### src/rtl/time_set_ctrl.sv
// rtl/time_set_ctrl.sv - debounced three-button hours/minutes/seconds time-set controller
module time_set_ctrl #(
    parameter int DB_CYCLES     = 50000,
    parameter int REPEAT_CYCLES = 25000000,
    parameter int HR24          = 1
) (
    input  logic       clk_i,
    input  logic       reset_i,
    input  logic       b_mode_i,
    input  logic       b_up_i,
    input  logic       b_down_i,
    input  logic [5:0] cur_hrs_i,
    input  logic [5:0] cur_min_i,
    input  logic [5:0] cur_sec_i,
    output logic       set_time,
    output logic [5:0] set_hrs,
    output logic [5:0] set_min,
    output logic [5:0] set_sec,
    output logic       edit_active,
    output logic [1:0] field_sel
);

    localparam int DBW = (DB_CYCLES > 1) ? $clog2(DB_CYCLES) : 1;
    localparam int RPW = (REPEAT_CYCLES > 1) ? $clog2(REPEAT_CYCLES) : 1;
    localparam logic [DBW-1:0] DB_LAST = DBW'(DB_CYCLES - 1);
    localparam logic [RPW-1:0] RP_LAST = RPW'(REPEAT_CYCLES - 1);
    localparam logic [5:0] HR_MAX = (HR24 != 0) ? 6'd23 : 6'd12;
    localparam logic [5:0] HR_MIN = (HR24 != 0) ? 6'd0 : 6'd1;
    localparam logic [5:0] HR_RST = (HR24 != 0) ? 6'd0 : 6'd12;
    localparam logic [5:0] MS_MAX = 6'd59;

    typedef enum logic [2:0] {
        IDLE,
        EDIT_HRS,
        EDIT_MIN,
        EDIT_SEC,
        COMMIT
    } state_t;

    state_t state, state_next;

    // Button index: 0 mode, 1 up, 2 down.
    logic [2:0]     raw;
    logic [2:0]     sync1, sync2, level, db_pulse;
    logic [DBW-1:0] db_cnt [3];
    logic [RPW-1:0] rp_cnt [2];
    logic [1:0]     rp_pulse;
    logic           mode_p, up_p, down_p;

    assign raw = {b_down_i, b_up_i, b_mode_i};

    always_ff @(posedge clk_i) begin
        if (reset_i) begin
            sync1    <= '0;
            sync2    <= '0;
            level    <= '0;
            db_pulse <= '0;
            for (int i = 0; i < 3; i++) db_cnt[i] <= '0;
        end else begin
            sync1 <= raw;
            sync2 <= sync1;
            for (int i = 0; i < 3; i++) begin
                db_pulse[i] <= 1'b0;
                if (sync2[i] == level[i]) begin
                    db_cnt[i] <= '0;
                end else if (db_cnt[i] == DB_LAST) begin
                    level[i]    <= sync2[i];
                    db_cnt[i]   <= '0;
                    db_pulse[i] <= sync2[i];
                end else begin
                    db_cnt[i] <= db_cnt[i] + 1'b1;
                end
            end
        end
    end

    // Hold counters start on the cycle the debounced level rises, so the
    // first repeat lands one full period after the initial press.
    always_ff @(posedge clk_i) begin
        if (reset_i) begin
            rp_pulse <= '0;
            for (int j = 0; j < 2; j++) rp_cnt[j] <= '0;
        end else begin
            for (int j = 0; j < 2; j++) begin
                rp_pulse[j] <= 1'b0;
                if (!level[j+1]) begin
                    rp_cnt[j] <= '0;
                end else if (rp_cnt[j] == RP_LAST) begin
                    rp_cnt[j]   <= '0;
                    rp_pulse[j] <= 1'b1;
                end else begin
                    rp_cnt[j] <= rp_cnt[j] + 1'b1;
                end
            end
        end
    end

    assign mode_p = db_pulse[0];
    assign up_p   = db_pulse[1] | rp_pulse[0];
    assign down_p = db_pulse[2] | rp_pulse[1];

    function automatic logic [5:0] step(input logic [5:0] v, input logic [5:0] lo,
                                        input logic [5:0] hi, input logic inc);
        if (inc) return (v == hi) ? lo : v + 6'd1;
        else     return (v == lo) ? hi : v - 6'd1;
    endfunction

    always_ff @(posedge clk_i) begin
        if (reset_i) state <= IDLE;
        else         state <= state_next;
    end

    always_comb begin
        state_next  = state;
        set_time    = 1'b0;
        edit_active = 1'b0;
        field_sel   = 2'b00;
        case (state)
            IDLE:     if (mode_p) state_next = EDIT_HRS;
            EDIT_HRS: begin
                edit_active = 1'b1;
                field_sel   = 2'b01;
                if (mode_p) state_next = EDIT_MIN;
            end
            EDIT_MIN: begin
                edit_active = 1'b1;
                field_sel   = 2'b10;
                if (mode_p) state_next = EDIT_SEC;
            end
            EDIT_SEC: begin
                edit_active = 1'b1;
                field_sel   = 2'b11;
                if (mode_p) state_next = COMMIT;
            end
            COMMIT: begin
                set_time   = 1'b1;
                state_next = IDLE;
            end
            default: state_next = IDLE;
        endcase
    end

    // Mode has priority; opposing up and down in one cycle cancel out.
    always_ff @(posedge clk_i) begin
        if (reset_i) begin
            set_hrs <= HR_RST;
            set_min <= 6'd0;
            set_sec <= 6'd0;
        end else if (state == IDLE && mode_p) begin
            set_hrs <= (cur_hrs_i > HR_MAX || cur_hrs_i < HR_MIN) ? HR_MAX : cur_hrs_i;
            set_min <= (cur_min_i > MS_MAX) ? MS_MAX : cur_min_i;
            set_sec <= (cur_sec_i > MS_MAX) ? MS_MAX : cur_sec_i;
        end else if (!mode_p && (up_p ^ down_p)) begin
            case (state)
                EDIT_HRS: set_hrs <= step(set_hrs, HR_MIN, HR_MAX, up_p);
                EDIT_MIN: set_min <= step(set_min, 6'd0, MS_MAX, up_p);
                EDIT_SEC: set_sec <= step(set_sec, 6'd0, MS_MAX, up_p);
                default: ;
            endcase
        end
    end

endmodule

### config.mk
export PLATFORM = asap7
export DESIGN_NAME = time_set_ctrl
export DESIGN_NICKNAME = d
export VERILOG_FILES = /design/src/rtl/time_set_ctrl.sv
export SDC_FILE = /design/constraint.sdc
export NUM_CORES = 1
export LEC_CHECK = 0
export BUFFER_PORTS_ARGS = -buffer_cell BUFx2_ASAP7_75t_R
export CORE_ASPECT_RATIO = 0.5
export CORE_UTILIZATION = 50
export CORNER = WC
export DETAILED_ROUTE_END_ITERATION = 10
export GPL_ROUTABILITY_DRIVEN = 0
export PLACE_DENSITY = 0.68
export SLEW_MARGIN = 30
export SYNTH_ARGS = -nofsm -noshare
export SYNTH_HDL_FRONTEND = slang
export SYNTH_SLANG_ARGS = --single-unit
### constraint.sdc
# times in ps, capacitances in fF
create_clock -name clk_i -period 510 [get_ports clk_i]
set_input_delay 153 -clock clk_i [delete_from_list [all_inputs] [get_ports clk_i]]
set_output_delay 153 -clock clk_i [all_outputs]
set_load 0.5 [all_outputs]
### asap7_excerpts/config.mk
# Some lines of asap7/config.mk
# The design's config.mk overrides what is set with ?=.
export DONT_USE_CELLS          = *x1p*_ASAP7* *xp*_ASAP7*
export DONT_USE_CELLS          += SDF* ICG*
export IO_PLACER_H             ?= M4
export IO_PLACER_V             ?= M5
export MIN_ROUTING_LAYER       ?= M2
export MIN_CLK_ROUTING_LAYER   ?= M4
export MAX_ROUTING_LAYER       ?= M7
### asap7_excerpts/tech.lef
# Some lines of asap7/lef/asap7_tech_1x_201209.lef
LAYER M2
  TYPE ROUTING ;
  DIRECTION HORIZONTAL ;
  WIDTH 0.018 ;
  PITCH 0.045 0.036 ;
END M2
LAYER M3
  TYPE ROUTING ;
  DIRECTION VERTICAL ;
  PITCH 0.036 ;
  WIDTH 0.018 ;
END M3
LAYER M4
  TYPE ROUTING ;
  DIRECTION HORIZONTAL ;
  PITCH 0.048 ;
  WIDTH 0.024 ;
END M4
LAYER M5
  TYPE ROUTING ;
  DIRECTION VERTICAL ;
  PITCH 0.048 ;
  WIDTH 0.024 ;
END M5
LAYER M6
  TYPE ROUTING ;
  DIRECTION HORIZONTAL ;
  PITCH 0.064 ;
  WIDTH 0.032 ;
END M6
LAYER M7
  TYPE ROUTING ;
  DIRECTION VERTICAL ;
  PITCH 0.064 ;
  WIDTH 0.032 ;
  TYPE ROUTING ;
  DIRECTION VERTICAL ;
END M7
# Some lines of asap7/lef/asap7sc7p5t_28_R_1x_220121a.lef
SITE asap7sc7p5t
  CLASS CORE ;
  SIZE 0.054 BY 0.270 ;
END asap7sc7p5t
### asap7_excerpts/setRC.tcl
# Some lines of asap7/setRC.tcl
# kohm/um and fF/um, for estimates until the routed wires are extracted.
set_layer_rc -layer M2 -resistance 4.62311E-02 -capacitance 1.84542E-01
set_layer_rc -layer M3 -resistance 3.63251E-02 -capacitance 1.53955E-01
set_layer_rc -layer M4 -resistance 2.03083E-02 -capacitance 1.89434E-01
set_layer_rc -layer M5 -resistance 1.93005E-02 -capacitance 1.71593E-01
set_layer_rc -layer M6 -resistance 1.18619E-02 -capacitance 1.76146E-01
set_layer_rc -layer M7 -resistance 1.25311E-02 -capacitance 1.47030E-01
set_wire_rc -signal -resistance 3.23151E-02 -capacitance 1.73323E-01
set_wire_rc -clock -resistance 5.13971E-02 -capacitance 1.44549E-01
### asap7_excerpts/cells.lib
/* An excerpt, not the whole library; the values are those that the flow read. It holds, for a
   selection of cell families, the type with the most instances after synthesis (run 1). It also
   covers part of the worst setup path after layout (run 1). Delay tables are given for some arcs of
   that path. Further tables are examples, with their first few index points only. Units and nominal
   conditions, the same in each file, are given once. Everything else is left out. */
/* asap7/lib/NLDM/asap7sc7p5t_INVBUF_RVT_SS_nldm_220122.lib.gz */
library (asap7sc7p5t_INVBUF_RVT_SS_nldm_211120) {
  delay_model : table_lookup;
  capacitive_load_unit (1,ff);
  leakage_power_unit : "1pW";
  time_unit : "1ps";
  voltage_unit : "1V";
  nom_temperature : 100;
  nom_voltage : 0.63;
  operating_conditions (PVT_0P63V_100C) {
    process : 1;
    temperature : 100;
    voltage : 0.63;
  }
  lu_table_template (delay_template_7x7_x1) {
    variable_1 : input_net_transition;
    variable_2 : total_output_net_capacitance;
  }
  cell (INVx1_ASAP7_75t_R) {
    area : 0.04374;
    leakage_power () {
      value : 707.158;
    }
    pin (Y) {
      direction : output;
      function : "!A";
      timing () {
        related_pin : "A";
        timing_sense : negative_unate;
        timing_type : combinational;
        cell_fall (delay_template_7x7_x1) {
          index_1 ("5, 10, 20, 40, 80, 160, 320");
          index_2 ("0.72, 1.44, 2.88, 5.76, 11.52, 23.04, 46.08");
          values ( \
            "8.10077, 11.6397, 18.61, 32.5206, 60.4052, 116.053, 227.272", \
            "10.0385, 13.475, 20.5114, 34.4091, 62.2385, 117.783, 229.035", \
            "13.3213, 17.2632, 24.2587, 38.2193, 66.037, 121.527, 232.688", \
            "17.9629, 23.5335, 31.9242, 45.8725, 73.6283, 129.002, 240.03", \
            "24.2246, 32.2549, 44.0278, 61.344, 89.3587, 144.255, 254.776", \
            "32.7812, 43.8698, 60.0924, 84.6722, 119.795, 176.055, 286.655", \
            "43.8774, 59.4999, 82.2933, 116.631, 166.354, 236.966, 349.355" \
          );
        }
      }
    }
    pin (A) {
      direction : input;
      capacitance : 0.578766;
      rise_capacitance : 0.578766;
      fall_capacitance : 0.578112;
    }
  }
}
/* asap7/lib/NLDM/asap7sc7p5t_SEQ_RVT_SS_nldm_220123.lib */
library (asap7sc7p5t_SEQ_RVT_SS_nldm_220123) {
  lu_table_template (delay_template_7x7) {
    variable_1 : input_net_transition;
    variable_2 : total_output_net_capacitance;
  }
  power_lut_template (passive_power_template_7x1) {
    variable_1 : input_transition_time;
  }
  cell (DFFHQNx1_ASAP7_75t_R) {
    area : 0.2916;
    leakage_power () {
      value : 3148.24;
    }
    pin (QN) {
      direction : output;
      function : "IQN";
      timing () {
        related_pin : "CLK";
        timing_sense : non_unate;
        timing_type : rising_edge;
        cell_rise (delay_template_7x7) {
          index_1 ("5, 10, 20, 40, 80, 160, 320");
          index_2 ("0.72, 1.44, 2.88, 5.76, 11.52, 23.04, 46.08");
          values ( \
            "68.8935, 76.5347, 89.0468, 110.158, 148.157, 222.098, 369.315", \
            "70.7005, 78.3365, 90.8545, 111.962, 149.964, 223.905, 371.122", \
            "74.3807, 82.0118, 94.5251, 115.641, 153.635, 227.579, 374.803", \
            "81.1795, 88.81, 101.323, 122.435, 160.434, 234.392, 381.591", \
            "91.51, 99.1698, 111.686, 132.8, 170.79, 244.732, 391.961", \
            "106.218, 113.873, 126.389, 147.51, 185.513, 259.439, 406.666", \
            "126.752, 134.408, 146.944, 168.06, 206.058, 280.033, 427.459" \
          );
        }
      }
    }
    pin (CLK) {
      direction : input;
      capacitance : 0.446638;
      rise_capacitance : 0.446567;
      fall_capacitance : 0.446638;
      internal_power () {
        when : "(!D * !QN)";
        fall_power (passive_power_template_7x1) {
          index_1 ("5, 10");
          values ( \
            "0.451302, 0.449199" \
          );
        }
      }
    }
    pin (D) {
      direction : input;
      capacitance : 0.524726;
      rise_capacitance : 0.524726;
      fall_capacitance : 0.518657;
    }
    ff (IQN,IQNN) {
      clocked_on : "CLK";
      next_state : "!D";
    }
  }
}
/* asap7/lib/NLDM/asap7sc7p5t_SIMPLE_RVT_SS_nldm_211120.lib.gz */
library (asap7sc7p5t_SIMPLE_RVT_SS_nldm_211120) {
  power_lut_template (power_template_7x7_x1) {
    variable_1 : input_transition_time;
    variable_2 : total_output_net_capacitance;
  }
  cell (AND3x1_ASAP7_75t_R) {
    area : 0.08748;
    leakage_power () {
      value : 1507.8;
    }
    pin (Y) {
      direction : output;
      function : "(A * B * C)";
      internal_power () {
        related_pin : "C";
        rise_power (power_template_7x7_x1) {
          index_1 ("5, 10, 20");
          index_2 ("0.72, 1.44, 2.88");
          values ( \
            "0.080771, 0.0837725, 0.0868587", \
            "0.0788434, 0.0817782, 0.0848613", \
            "0.0761583, 0.0789073, 0.0819242" \
          );
        }
      }
    }
    pin (A) {
      direction : input;
      capacitance : 0.548668;
      rise_capacitance : 0.547046;
      fall_capacitance : 0.548668;
    }
    pin (B) {
      direction : input;
      capacitance : 0.511133;
      rise_capacitance : 0.511133;
      fall_capacitance : 0.501984;
    }
    pin (C) {
      direction : input;
      capacitance : 0.510343;
      rise_capacitance : 0.510343;
      fall_capacitance : 0.499426;
    }
  }
  cell (NAND2x1_ASAP7_75t_R) {
    area : 0.08748;
    leakage_power () {
      value : 1019.9;
    }
    pin (Y) {
      direction : output;
      function : "(!A) + (!B)";
    }
    pin (A) {
      direction : input;
      capacitance : 0.924899;
      rise_capacitance : 0.924899;
      fall_capacitance : 0.89242;
    }
    pin (B) {
      direction : input;
      capacitance : 0.924444;
      rise_capacitance : 0.924352;
      fall_capacitance : 0.924444;
    }
  }
  cell (OR3x1_ASAP7_75t_R) {
    area : 0.08748;
    leakage_power () {
      value : 1201.74;
    }
    pin (Y) {
      direction : output;
      function : "(A) + (B) + (C)";
    }
    pin (A) {
      direction : input;
      capacitance : 0.549179;
      rise_capacitance : 0.549179;
      fall_capacitance : 0.548439;
    }
    pin (B) {
      direction : input;
      capacitance : 0.510903;
      rise_capacitance : 0.504309;
      fall_capacitance : 0.510903;
    }
    pin (C) {
      direction : input;
      capacitance : 0.511424;
      rise_capacitance : 0.50249;
      fall_capacitance : 0.511424;
    }
  }
}
# Word-level counts from Yosys, hierarchy flattened
# Memory sizes are Yosys's and may differ from the RTL's.
# Cells that the tools add are included.
dict set report totals {
  reg_bits 35
  ram_bits 98
  out_inout_bits 22
  word_cells 195
  mem_count 2
}
# name words word_bits read_ports rd_clocked_by_memory_dff write_ports line
set mem_list {}
lappend mem_list {rp_cnt 2 25 2 0 2 46} ;# logic [RPW-1:0] rp_cnt [2];
lappend mem_list {db_cnt 3 16 3 0 3 45} ;# logic [DBW-1:0] db_cnt [3];
dict set report classes {
  add_sub_neg 11
  n_lt_le_gt_ge 3
  n_eq_ne 19
  mux 101
  bitwise 24
  reduce_logical 22
}
# cell count
set op_table {}
lappend op_table {{25-bit two-way mux} 6}
lappend op_table {{16-bit two-way mux} 9}
lappend op_table {{6-bit two-way mux} 21}
lappend op_table {{1-bit two-way mux} 59}
lappend op_table {{25-bit by 1-bit adder with 25-bit output (second input constant)} 2}
lappend op_table {{25-bit equality test (second input constant)} 2}
lappend op_table {{16-bit by 1-bit adder with 16-bit output (second input constant)} 3}
lappend op_table {{16-bit equality test (second input constant)} 3}
lappend op_table {{6-bit by 1-bit adder with 6-bit output (second input constant)} 3}
lappend op_table {{6-bit logical NOT} 3}
lappend op_table {{6-bit by 1-bit subtractor with 6-bit output (second input constant)} 3}
lappend op_table {{1-bit OR} 17}
lappend op_table {{6-bit equality test (second input constant)} 2}
lappend op_table {{6-bit greater-than comparator (second input constant)} 2}
lappend op_table {{3-bit two-way mux} 4}
lappend op_table {{3-bit case mux with 4 select lines} 1}
lappend op_table {{2-bit AND reduction} 6}
lappend op_table {{3-bit OR reduction} 4}
lappend op_table {{2-bit != test (second input constant)} 4}
lappend op_table {{2-bit nonzero test} 4}
lappend op_table {{3-bit by 2-bit equality test with 1-bit output (second input constant)} 2}
lappend op_table {{6-bit by 5-bit equality test with 1-bit output (second input constant)} 1}
lappend op_table {{6-bit by 5-bit greater-than comparator with 1-bit output (second input constant)} 1}
lappend op_table {{1-bit inverter} 6}
lappend op_table {{9 further kinds} 12}

# Depth between registers and ports, before layout
# Gate-level depths: netlist (run 1).
dict set report logic_depth {
  ltp_word 7
  ltp_mapped 8
  depth_no_buf 5
}

# Worst setup path after synthesis (run 1)
# Ideal clock, no wire load.
dict set report synth_path {
  kind {reg2reg}
  start {memory rp_cnt[1][0] (netlist bit)}
  end {memory rp_cnt[1][22] (netlist bit)}
  t_arrival_ps 489.7
  path_slack_ps 12.3
  path_stages_with_launch 7
  path_cell_list {DFFHQNx1 > OR5x2 > OR5x1 > OR5x1 > AND2x4 > OA211x2 > BUFx6f}
}
# element line
set synth_lines {}
lappend synth_lines {{start: declaration} 46}

# Final worst setup path (run 1)
dict set report layout_path {
  start {register set_min[2]}
  end {output set_min[2]}
}
# element line
set layout_lines {}
lappend layout_lines {{start: declaration} 17} ;# output logic [5:0] set_min,
lappend layout_lines {{start signal: assignment} 151} ;# set_min <= (cur_min_i > MS_MAX) ? MS_MAX : cur_min_i;
lappend layout_lines {{start signal: assignment} 156} ;# EDIT_MIN: set_min <= step(set_min, 6'd0, MS_MAX, up_p);
# No word-level cell between the ends.

# The excerpt's cells in the synthesized netlist (run 1)
# lib_cell count total_area_um2
set synth_cell_usage {}
lappend synth_cell_usage {DFFHQNx1 133 38.783}
lappend synth_cell_usage {AND3x1 87 7.611}
lappend synth_cell_usage {NAND2x1 66 5.774}
lappend synth_cell_usage {OR3x1 55 4.811}
lappend synth_cell_usage {INVx1 48 2.100}
lappend synth_cell_usage {{types not in the excerpt (30)} 347 37.412}
lappend synth_cell_usage {{all cells} 736 96.490}

# Slew, load and delay along the final worst setup path (run 1)
# With extracted wires. A load is pins plus wire; the timer also models wire resistance, so a delay can differ from the table's value at that load.
dict set report layout_path_start {
  kind {reg2out}
  launch_clock_arrival_ps 123.2
}
# lib_cell arc edge_in_out input_wire_delay_ps input_transition_ps fanout load_fF arc_delay_ps
set layout_path_arcs {}
lappend layout_path_arcs {DFFHQNx1 {CLK -> QN} {rise -> rise} 0.0 22.0 9 6.80 122.8}
lappend layout_path_arcs {INVx1 {A -> Y} {rise -> fall} 0.4 114.8 4 2.71 49.3}
lappend layout_path_arcs {BUFx2 {A -> Y} {fall -> fall} 0.2 54.6 1 0.65 41.4}
dict set report layout_capture {
  t_arrival_ps 337.4
  t_required_ps 357.0
  path_slack_ps 19.6
}

==> impl_summary.log, run 1 <==
[metrics] DRC Markers: 0
[metrics] Slowest Stage Delay on Critical Path: 123 ps
[metrics] period utilization: 96.2%
[metrics] worst skew pair latency: 124 ps
[metrics] CP Data Arrival Time: 337 ps
[metrics] number of diodes: 0
[metrics] number of synthesis warnings: 1
[metrics] nature of the critical path startpoint: register
[metrics] fraction of layout instances using a drive strength above 1: 30.2%
[metrics] data required time at the worst endpoint: 357 ps
[metrics] count of non-filler cells in the finished layout: 858
[metrics] synth-to-layout area growth: 9.57%
[metrics] M4 wirelength from detailed routing: 109 um
[metrics] die outline area: 256 um2
[metrics] post-route minimum period: 490 ps
[metrics] worst clock skew: 7.62 ps
[metrics] synthesis-stage register bit count: 133
[metrics] Mean Syn Cell Area: 0.131 um2
[metrics] first-iteration detailed-routing DRC count: 176
[metrics] I/O pin count: 45
[metrics] sequential-to-total area share from yosys stat: 40.2%
[metrics] Hold WS: 58.6 ps
[metrics] TritonCTS sink count: 133
[metrics] Design Area, Final: 106 um2
[metrics] Max Cap Violations: 0
[metrics] cell leakage power: 1460 nW
[metrics] Hold Buf Count CTS: 0
[metrics] worst hold-check path type: in -> reg
[metrics] sum of M3 wire segment lengths after detailed routing: 746 um
[metrics] H-tree depth: 4
[metrics] critical path type: reg -> out
[metrics] peak supply drop: 2.20 mV
[metrics] number of optimization iterations in the first detailed-route pass: 4
[metrics] row count: 36
[metrics] chip height: 11.8 um
[metrics] worst reg-to-reg setup slack: 26 ps
[metrics] clk buf depth: 2
[metrics] TNS Setup: 0 ps
[metrics] kind of cell with the highest combined delay on the critical path: flip-flops
[metrics] unrepaired setup endpoints after global routing: no
[metrics] transition time at the pin with the least slew margin: 211 ps
[metrics] clock transition at the register clock pins on the worst setup and hold paths after CTS: 22 ps
[metrics] final routed wire length divided by cell count: 1.82 um
[metrics] Slowest-stage cell, CP: DFFHQNx1_ASAP7_75t_R
[metrics] commonest cells after routing, fill and taps aside: DFFHQNx1_ASAP7_75t_R, AND3x1_ASAP7_75t_R, BUFx2_ASAP7_75t_R
[metrics] core box area: 191 um2
[metrics] Hold Fails Final Rpt: 0
[metrics] total power: 0.524 mW
[metrics] vias in the first global route: 6,023
[metrics] placed instance count: 826
[metrics] pin count of the biggest net entering global routing: 36
[metrics] Initial Util: 50.6%
[metrics] Synth Net Count: 759
[metrics] CTS Root Cell: BUFx4_ASAP7_75t_R
[metrics] type of element capturing the critical path: output port
[metrics] Critical path buffers and inverters: 2
[metrics] Power Dens Cells: 4960 nW/um2
[metrics] largest driver fanout on the critical path: 9
[metrics] via/cell ratio: 7.43
[metrics] critical-path cell list: INVx1 > BUFx2
[metrics] overall routing resource usage: 7.61%
[metrics] Worst Setup SP: set_min[2]$_SDFFE_PP0P_
[metrics] critical register-to-register path startpoint: rp_cnt[1][3]$_SDFF_PN0_
[metrics] overflow left after global routing: 0
[metrics] count of distinct cell types in the synthesized netlist: 35
[metrics] global-route wire length before repair: 2570 um
[metrics] worst slack, placed: 33.5 ps
[metrics] Detail Placement HPWL: 1110 um
[metrics] hold path startpoint: b_down_i
[metrics] maximum clock rate: 2040 MHz
[metrics] post-synthesis instance total: 736
[metrics] final setup violating endpoints: 0
[metrics] TritonCTS clock tree: built
[metrics] post-synthesis cell area: 96.5 um2
[metrics] via count: 6,372
[metrics] number of nets still failing antenna checks after routing: 0
[metrics] count of input and output buffers: 44
[metrics] die boundary width: 21.6 um
[metrics] share of the core filled with cells in the final layout: 55.5%
[metrics] Pins Over Slew Limit: 0
[metrics] relative max-transition margin: 34.2%
[metrics] run status: finished, final reports clean
[metrics] most frequent standard cell in the layout excluding fill and tap cells: DFFHQNx1_ASAP7_75t_R
[metrics] total number of nets in the final design: 798
[metrics] setup slack after layout: 19.6 ps
[metrics] wire length reported by the detailed router: 1560 um
[metrics] clock buffers created by TritonCTS: 17
[metrics] Routed M2 length: 673 um
[metrics] total cell area at the placement stage: 99.8 um2
[flip-flops by register name, summed over array words and instances (netlist names)]
signal,count
rp_cnt,50
sync2,3
set_min,6
rp_pulse,2
sync1,3
db_pulse,3
set_hrs,6
state,3
set_sec,6
db_cnt,48
level,3
[cell families after synthesis]
family                    count (synthesis)  synth area share (%)
and+or+nand+nor                         366                  35.4
buffers and inverters                    97                  6.00
xor gates and xnor gates                 42                  6.98
AOI/OAI and AO/OA                        98                  11.4
DFF                                     133                  40.2
[worst register-to-register path: stages, from the launching register on]
cell and delay (ps):
DFFHQNx1_ASAP7_75t_R 89, OR5x2_ASAP7_75t_R 97, OR5x1_ASAP7_75t_R 72, OR5x1_ASAP7_75t_R 93, AND2x4_ASAP7_75t_R 55, OA211x2_ASAP7_75t_R 69
[repair_timing]
item / in CTS / in global routing
gates resized for setup: 1 / 2
endpoints found under the setup margin: 1 / 2
setup buffers: 2 / 0
[cells in the mapped netlist]
master | number | area share (%)
AND2x2_ASAP7_75t_R | 38 | 3.4
AND2x4_ASAP7_75t_R | 1 | 0.15
AND3x1_ASAP7_75t_R | 87 | 7.9
AND4x1_ASAP7_75t_R | 19 | 2.0
AND5x1_ASAP7_75t_R | 3 | 0.36
AO21x1_ASAP7_75t_R | 24 | 2.2
AO221x1_ASAP7_75t_R | 4 | 0.60
AO22x1_ASAP7_75t_R | 1 | 0.14
AO32x1_ASAP7_75t_R | 9 | 1.1
AO33x2_ASAP7_75t_R | 1 | 0.15
AOI211x1_ASAP7_75t_R | 1 | 0.18
AOI21x1_ASAP7_75t_R | 3 | 0.36
AOI221x1_ASAP7_75t_R | 2 | 0.42
AOI22x1_ASAP7_75t_R | 2 | 0.30
BUFx2_ASAP7_75t_R | 47 | 3.6
BUFx5_ASAP7_75t_R | 1 | 0.12
BUFx6f_ASAP7_75t_R | 1 | 0.15
DFFHQNx1_ASAP7_75t_R | 133 | 40
INVx1_ASAP7_75t_R | 48 | 2.2
NAND2x1_ASAP7_75t_R | 66 | 6.0
NAND3x1_ASAP7_75t_R | 2 | 0.33
NOR2x1_ASAP7_75t_R | 20 | 1.8
NOR3x1_ASAP7_75t_R | 8 | 1.3
OA211x2_ASAP7_75t_R | 17 | 2.1
OA21x2_ASAP7_75t_R | 11 | 1.2
OAI21x1_ASAP7_75t_R | 23 | 2.8
OR2x2_ASAP7_75t_R | 19 | 1.7
OR2x4_ASAP7_75t_R | 3 | 0.36
OR3x1_ASAP7_75t_R | 55 | 5.0
OR4x1_ASAP7_75t_R | 29 | 3.1
OR4x2_ASAP7_75t_R | 2 | 0.24
OR5x1_ASAP7_75t_R | 13 | 1.6
OR5x2_ASAP7_75t_R | 1 | 0.14
XNOR2x2_ASAP7_75t_R | 24 | 4.0
XOR2x2_ASAP7_75t_R | 18 | 3.0
[metal layers]
layer  GRT usage, %  part of all wire (%)
M2             17.5                    43
M3             15.0                    48
M4             2.75                   7.0
M5             1.93                   2.1
M6                0                     0
M7                0                     0
[final timing paths]
| path | to | cells past startpoint |
|---|---|---|
| worst max register to register | rp_cnt[1][22]$_SDFF_PN0_ | 5 |
| worst min-delay path | sync1[2]$_SDFF_PP0_ | 2 |
| worst max-delay path | set_min[2] | 2 |
| worst min register to register | sync2[2]$_SDFF_PP0_ | 1 |
[power by group]
part	switching [mW]	total (mW)	internal, mW
sequential	0.000516	0.245	0.244
combinational	0.00418	0.00871	0.00353
clock	0.0939	0.270	0.176
[area by class of cell]
| class | instances | area, um2 |
|---|---|---|
| multi-input cells | 506 | 51.9 |
| clock buffers | 27 | 5.48 |
| flip-flops and latches | 133 | 38.8 |
| repair buffers | 69 | 5.04 |
| inverters | 48 | 2.13 |
| clock inverters | 3 | 0.248 |
| fillers | 950 | 84.8 |
| well taps | 72 | 2.10 |
(Power assumes the default switching activity.)
==> inputs of run 2 (changes only) <==
--- a/config.mk
+++ b/config.mk
@@ -5,6 +5,7 @@
 export SDC_FILE = /design/constraint.sdc
 export NUM_CORES = 1
 export LEC_CHECK = 0
+export ABC_AREA = 1
 export BUFFER_PORTS_ARGS = -buffer_cell BUFx2_ASAP7_75t_R
 export CORE_ASPECT_RATIO = 0.5
 export CORE_UTILIZATION = 50
==> constraint.sdc (replaced) <==
# times in ps, capacitances in fF
create_clock -name clk_i -period 430 [get_ports clk_i]
set_input_delay 129 -clock clk_i [delete_from_list [all_inputs] [get_ports clk_i]]
set_output_delay 129 -clock clk_i [all_outputs]
set_load 0.5 [all_outputs]
==> run 2 against run 1 <==
Effect of this change:
- the flow now finishes with violations (setup timing)
- utilization grew 2.5 points
- first-iteration DRC count shrank 26%
- cell area rose by 24%
- combinational power increased by 29%
- clock power rose by 63%
- critical path depth rose by 2
- cell count grew 30%
- routed wire length is 16% higher
- critical endpoint is now edit_active
- largest power group unchanged
- highest routed layer unchanged
==> impl_summary.log, run 2 <==
[metrics] run status: finished with violations
[metrics] violations in the final reports: setup timing
[metrics] die boundary width: 23.5 um
[metrics] most frequent cell after synthesis: NOR2x1_ASAP7_75t_R
[metrics] Max Cap Violations: 0
[metrics] Hold Fails Final Rpt: 0
[metrics] via count: 7,335
[metrics] chip height: 12.7 um
[metrics] data required time at the worst endpoint: 301 ps
[metrics] relative max-transition margin: 66.5%
[metrics] number of nets still failing antenna checks after routing: 0
[metrics] core box area: 226 um2
[metrics] M4 wirelength from detailed routing: 94 um
[metrics] total cell area at the placement stage: 121 um2
[metrics] H-tree depth: 4
[metrics] post-synthesis cell area: 115 um2
[metrics] via/cell ratio: 6.55
[metrics] number of diodes: 0
[metrics] worst hold-check path type: in -> reg
[metrics] TNS Setup: -14.9 ps
[metrics] number of synthesis warnings: 1
[metrics] unrepaired setup endpoints after global routing: yes
[metrics] max reg flops: 50
[metrics] total number of nets in the final design: 1,051
[metrics] most frequent standard cell in the layout excluding fill and tap cells: NOR2x1_ASAP7_75t_R
[metrics] worst skew pair latency: 113 ps
[metrics] post-synthesis instance total: 941
[metrics] Initial Util: 51.1%
[metrics] vias in the first global route: 7,035
[metrics] count of distinct cell types in the synthesized netlist: 29
[metrics] overflow left after global routing: 0
[metrics] clock buffers created by TritonCTS: 17
[metrics] fraction of post-synthesis cell area in the top cell type by area: 33.6%
[metrics] sum of M3 wire segment lengths after detailed routing: 867 um
[metrics] final setup violating endpoints: 2
[metrics] Hold Buf Count CTS: 0
[metrics] top cells by area in the synthesized netlist: DFFHQNx1_ASAP7_75t_R, NOR2x1_ASAP7_75t_R, NAND2x1_ASAP7_75t_R
[metrics] overall routing resource usage: 7.70%
[metrics] synth-to-layout area growth: 13.5%
[metrics] synthesis-stage register bit count: 133
[metrics] Routed M2 length: 832 um
[metrics] TritonCTS sink count: 133
[metrics] Detail Placement HPWL: 1370 um
[metrics] pin count of the biggest net entering global routing: 26
[metrics] Biggest register: rp_cnt
[metrics] Mean Syn Cell Area: 0.122 um2
[metrics] clk buf depth: 2
[metrics] global-route wire length before repair: 3090 um
[metrics] period utilization: 103%
[metrics] number of optimization iterations in the first detailed-route pass: 3
[metrics] peak supply drop: 4.03 mV
[metrics] setup slack after layout: -11.8 ps
[metrics] commonest cells after routing, fill and taps aside: NOR2x1_ASAP7_75t_R, DFFHQNx1_ASAP7_75t_R, INVx1_ASAP7_75t_R
[metrics] DRC Markers: 0
[metrics] count of input and output buffers: 44
[metrics] Hold WS: 50.7 ps
[metrics] highest routed metal layer: M5
[metrics] die outline area: 299 um2
[metrics] async set or reset register ratio after synthesis: 0%
[metrics] wire length reported by the detailed router: 1820 um
[metrics] Pins Over Slew Limit: 0
[metrics] type of element capturing the critical path: output port
[metrics] transition time at the pin with the least slew margin: 107 ps
[metrics] post-route minimum period: 442 ps
[metrics] largest driver fanout on the critical path: 4
[metrics] sequential-to-total area share from yosys stat: 33.6%
[metrics] row count: 39
[metrics] critical path type: reg -> out
[metrics] first-iteration detailed-routing DRC count: 131
[metrics] worst clock skew: 10.3 ps
[metrics] list of most frequent post-synthesis cells: NOR2x1_ASAP7_75t_R, DFFHQNx1_ASAP7_75t_R, INVx1_ASAP7_75t_R
[metrics] Synth Net Count: 964
[metrics] TritonCTS clock tree: built
[metrics] Design Area, Final: 131 um2
[metrics] clock transition at the register clock pins on the worst setup and hold paths after CTS: 18 ps
[metrics] cell leakage power: 1780 nW
[metrics] maximum clock rate: 2260 MHz
[metrics] I/O pin count: 45
[metrics] CTS Root Cell: BUFx8_ASAP7_75t_R
[metrics] CP Data Arrival Time: 313 ps
[metrics] final routed wire length divided by cell count: 1.62 um
[metrics] cell taking the most area after synthesis: DFFHQNx1_ASAP7_75t_R
[metrics] fraction of layout instances using a drive strength above 1: 28.2%
[metrics] Power Dens Cells: 5680 nW/um2
[metrics] Most used DFF post-synth: DFFHQNx1_ASAP7_75t_R
[metrics] Regs by FF count: rp_cnt x50, db_cnt x48
[metrics] nature of the critical path startpoint: register
run 2: cell types whose count changed in the layout (fill, tap and decap cells not counted), sizes merged, moves of 16 or more:
cell / delta
AND2: +16
BUF: +19
OA21: +16
XOR2: +26
NOR2: +157
AND3: -26
AOI21: +52
NAND3: +19
OR2: -16
OA211: -17
NAND2: +34
OR4: -27
INV: +73
OR3: -44
run 2: critical path, stage by stage, from the launching register on:
cell                  delay (ps)
DFFHQNx1_ASAP7_75t_R          79
BUFx3_ASAP7_75t_R             38
NOR2x2_ASAP7_75t_R            20
AO21x1_ASAP7_75t_R            36
BUFx3_ASAP7_75t_R             28
run 2: final timing paths:
| kind | slack, ps | cells past startpoint | from | endpoint |
|---|---|---|---|---|
| setup / recovery | -12 | 4 | state[0]$_SDFFE_PP0P_ | edit_active |
| hold / removal | 51 | 2 | b_up_i | sync1[1]$_SDFF_PP0_ |
| setup reg to reg | 19 | 9 | state[2]$_SDFFE_PP0P_ | set_min[0]$_SDFFE_PP0P_ |
| hold reg to reg | 66 | 1 | sync1[0]$_SDFF_PP0_ | sync2[0]$_SDFF_PP0_ |
run 2: power breakdown:
group	switching [mW]	total [mW]	internal, mW
registers	0.000527	0.292	0.291
clock network	0.136	0.440	0.305
logic	0.00548	0.0112	0.00445
total	0.142	0.743	0.600
run 2: repair_timing:
action / in CTS / in global routing
hold endpoints to repair: 0 / 0
gates resized for setup: 14 / 4
pin swaps: 1 / 1
setup endpoints to repair: 12 / 14
gates cloned: 0 / 0
setup buffers: 10 / 4
run 2: routing by layer:
| metal | vias up | track usage [%] |
|---|---|---|
| M1 | 3169 | - |
| M2 | 3933 | 18.4 |
| M3 | 198 | 15.3 |
| M4 | 35 | 2.39 |
| M5 | 0 | 1.46 |
| M6 | 0 | 0 |
| M7 | - | 0 |
run 2: logic make-up after synthesis:
family                 share of synthesized area [%]
flip-flops                                      33.6
AND/OR/NAND/NOR                                 38.3
buffers and inverters                           6.26
XOR/XNOR                                        8.49
AO/OA/AOI/OAI                                   13.3
run 2: area by class of cell:
| class | instances | area (um2) |
|---|---|---|
| clock buffer | 27 | 7.70 |
| clock inverter | 5 | 0.481 |
| fill | 1190 | 94.9 |
| inverter | 119 | 5.41 |
| multi-input combinational | 669 | 69.3 |
| sequential | 133 | 38.8 |
| tap | 78 | 2.27 |
| timing repair buffer | 88 | 6.88 |
run 2: per-stage QoR:
step | setup WS (ps) | power (mW) | utilization [%] | instances
2_1_floorplan | 17.2 | 0.307 | - | 941
3_3_place_gp | 16.9 | 0.311 | 53.8 | 1075
3_5_place_dp | 12.0 | 0.311 | 53.8 | 1075
4_1_cts | -18.2 | 0.748 | 57.8 | 1116
5_1_grt | -29.9 | 0.760 | 58.0 | 1119
6_report | -11.8 | 0.743 | 58.0 | 1119
==> inputs of run 3 (changes only) <==
--- a/config.mk
+++ b/config.mk
@@ -8,6 +8,7 @@
 export ABC_AREA = 1
 export BUFFER_PORTS_ARGS = -buffer_cell BUFx2_ASAP7_75t_R
 export CORE_ASPECT_RATIO = 0.5
+export CORE_MARGIN = 1.5
 export CORE_UTILIZATION = 50
 export CORNER = WC
 export DETAILED_ROUTE_END_ITERATION = 10
==> run 3 against run 2 <==
Effect of this change:
- the run still ends with setup timing unresolved
- routed wire length up 4.2%
- register-to-register slack got worse by 6 ps
- global-route usage down 0.64 points
- first-iteration DRC count decreased by 41%
==> impl_summary.log, run 3 (synthesis gave the netlist of run 2 again) <==
[metrics] pin count of the biggest net entering global routing: 26
[metrics] final setup violating endpoints: 4
[metrics] nature of the critical path startpoint: register
[metrics] type of element capturing the critical path: output port
[metrics] synth-to-layout area growth: 14.2%
[metrics] first-iteration detailed-routing DRC count: 77
[metrics] kind of cell with the highest combined delay on the critical path: flip-flops
[metrics] cell leakage power: 1800 nW
[metrics] overall routing resource usage: 7.06%
[metrics] core box area: 226 um2
[metrics] die outline area: 336 um2
[metrics] max reg flops: 50
[metrics] critical-path cell list: BUFx3 > NOR2x2 > AO21x1 > BUFx3
[metrics] Hold WS: 51.2 ps
[metrics] clock transition at the register clock pins on the worst setup and hold paths after CTS: 18 ps
[metrics] global-route wire length before repair: 3180 um
[metrics] period utilization: 102%
[metrics] via/cell ratio: 6.66
[metrics] H-tree depth: 4
[metrics] TritonCTS sink count: 133
[metrics] vias in the first global route: 7,082
[metrics] CP Data Arrival Time: 311 ps
[metrics] number of optimization iterations in the first detailed-route pass: 4
[metrics] Slowest Stage Delay on Critical Path: 80 ps
[metrics] clk buf depth: 2
[metrics] share of the core filled with cells in the final layout: 58.3%
[metrics] commonest cells after routing, fill and taps aside: NOR2x1_ASAP7_75t_R, DFFHQNx1_ASAP7_75t_R, INVx1_ASAP7_75t_R
[metrics] worst reg-to-reg setup slack: 14 ps
[metrics] number of cells on the worst hold path: 2
[metrics] worst-case hold path end point: sync1[0]$_SDFF_PP0_
[metrics] Detail Placement HPWL: 1430 um
[metrics] TNS Setup: -23.2 ps
[metrics] fraction of layout instances using a drive strength above 1: 28.4%
[metrics] row count: 39
[metrics] number of diodes: 0
[metrics] worst clock skew: 9.24 ps
[metrics] number of nets still failing antenna checks after routing: 0
[metrics] run status: finished with violations
[metrics] post-route minimum period: 440 ps
[metrics] chip height: 13.7 um
[metrics] wire length reported by the detailed router: 1890 um
[metrics] Max Cap Violations: 0
[metrics] Initial Util: 51.1%
[metrics] TritonCTS clock tree: built
[metrics] Power Dens Cells: 5930 nW/um2
[metrics] hold path startpoint: b_mode_i
[metrics] peak supply drop: 4.08 mV
[metrics] placed instance count: 1,074
[metrics] data required time at the worst endpoint: 301 ps
[metrics] CTS Root Cell: BUFx8_ASAP7_75t_R
[metrics] largest driver fanout on the critical path: 3
[metrics] violations in the final reports: setup timing
[metrics] setup slack after layout: -9.60 ps
[metrics] most frequent standard cell in the layout excluding fill and tap cells: NOR2x1_ASAP7_75t_R
[metrics] Critical path buffers and inverters: 2
[metrics] maximum clock rate: 2270 MHz
[metrics] unrepaired setup endpoints after global routing: yes
[metrics] count of non-filler cells in the finished layout: 1,120
[metrics] final routed wire length divided by cell count: 1.69 um
[metrics] Biggest register: rp_cnt
[metrics] overflow left after global routing: 0
[metrics] most frequent CP cell: BUFx3_ASAP7_75t_R
[metrics] critical path type: reg -> out
[metrics] fill count: 1,166
[metrics] I/O pin count: 45
[metrics] worst hold-check path type: in -> reg
[metrics] transition time at the pin with the least slew margin: 127 ps
[metrics] Pins Over Slew Limit: 0
[metrics] total number of nets in the final design: 1,052
[metrics] count of input and output buffers: 44
[metrics] Worst R2R Path Depth: 9
[metrics] critical register-to-register path startpoint: state[2]$_SDFFE_PP0P_
[metrics] die boundary width: 24.5 um
[metrics] worst skew pair latency: 114 ps
[metrics] via count: 7,457
[metrics] Slowest-stage cell, CP: DFFHQNx1_ASAP7_75t_R
[metrics] Hold Fails Final Rpt: 0
[metrics] Crit Reg-Reg Endpoint: set_min[0]$_SDFFE_PP0P_
[metrics] Regs by FF count: rp_cnt x50, db_cnt x48
[metrics] worst slack, placed: 16.9 ps
[metrics] clock buffers created by TritonCTS: 17
[metrics] relative max-transition margin: 60.2%
[metrics] DRC Markers: 0
run 3: cell types whose count changed in the layout (fill, tap and decap cells not counted), sizes merged:
cell / change
BUF: +3
INV: -2
run 3: repair_timing:
action | in CTS | in global routing
setup buffers | 9 | 5
endpoints found under the hold margin | 0 | 0
hold buffers | 0 | 0
endpoints found under the setup margin | 12 | 8
resized for setup | 13 | 2
pin swaps | 1 | 1
run 3: worst max path at each step:
| stage | from | cells past startpoint | to |
|---|---|---|---|
| after global placement | reset_i | 7 | db_cnt[2][14]$_SDFF_PN0_ |
| after global routing | state[2]$_SDFFE_PP0P_ | 4 | edit_active |
| after CTS | state[2]$_SDFFE_PP0P_ | 4 | edit_active |
| after detailed placement | reset_i | 7 | db_cnt[2][10]$_SDFF_PN0_ |
| final | state[0]$_SDFFE_PP0P_ | 4 | edit_active |
| after floorplan | reset_i | 7 | db_cnt[2][7]$_SDFF_PN0_ |
run 3: final cells by class:
cell class              instances  area [um2]  area share (%)
clock inverters                 3       0.292           0.221
repair buffers                 89        6.97            5.29
inverters                     119        5.41            4.11
multi-input cells             669        69.3            52.6
clock buffers                  29        8.62            6.54
flip-flops and latches        133        38.8            29.5
well taps                      78        2.27            1.73
run 3: routing by layer:
metal	track usage [%]	wire, um	vias up	part of all wire, %
M6	0	0	0	0
M4	2.55	112	35	5.9
M3	13.5	893	203	47
M2	17.1	860	4048	45
M5	1.43	25	0	1.3
M1	-	-	3171	-
M7	0	0	-	0
run 3: metrics by stage:
stage / power [mW] / area, um2
3_5_place_dp: 0.311 / 121
3_3_place_gp: 0.311 / 121
4_1_cts: 0.785 / 131
2_1_floorplan: 0.307 / 115
6_report: 0.780 / 132
5_1_grt: 0.797 / 132
run 3: where the power goes:
group / internal [mW] / leakage (nW) / total (mW) / switching (mW)
registers: 0.291 / 334 / 0.292 / 0.000547
logic: 0.00453 / 1270 / 0.0114 / 0.00557
clock network: 0.341 / 193 / 0.477 / 0.136
total: 0.636 / 1800 / 0.780 / 0.143
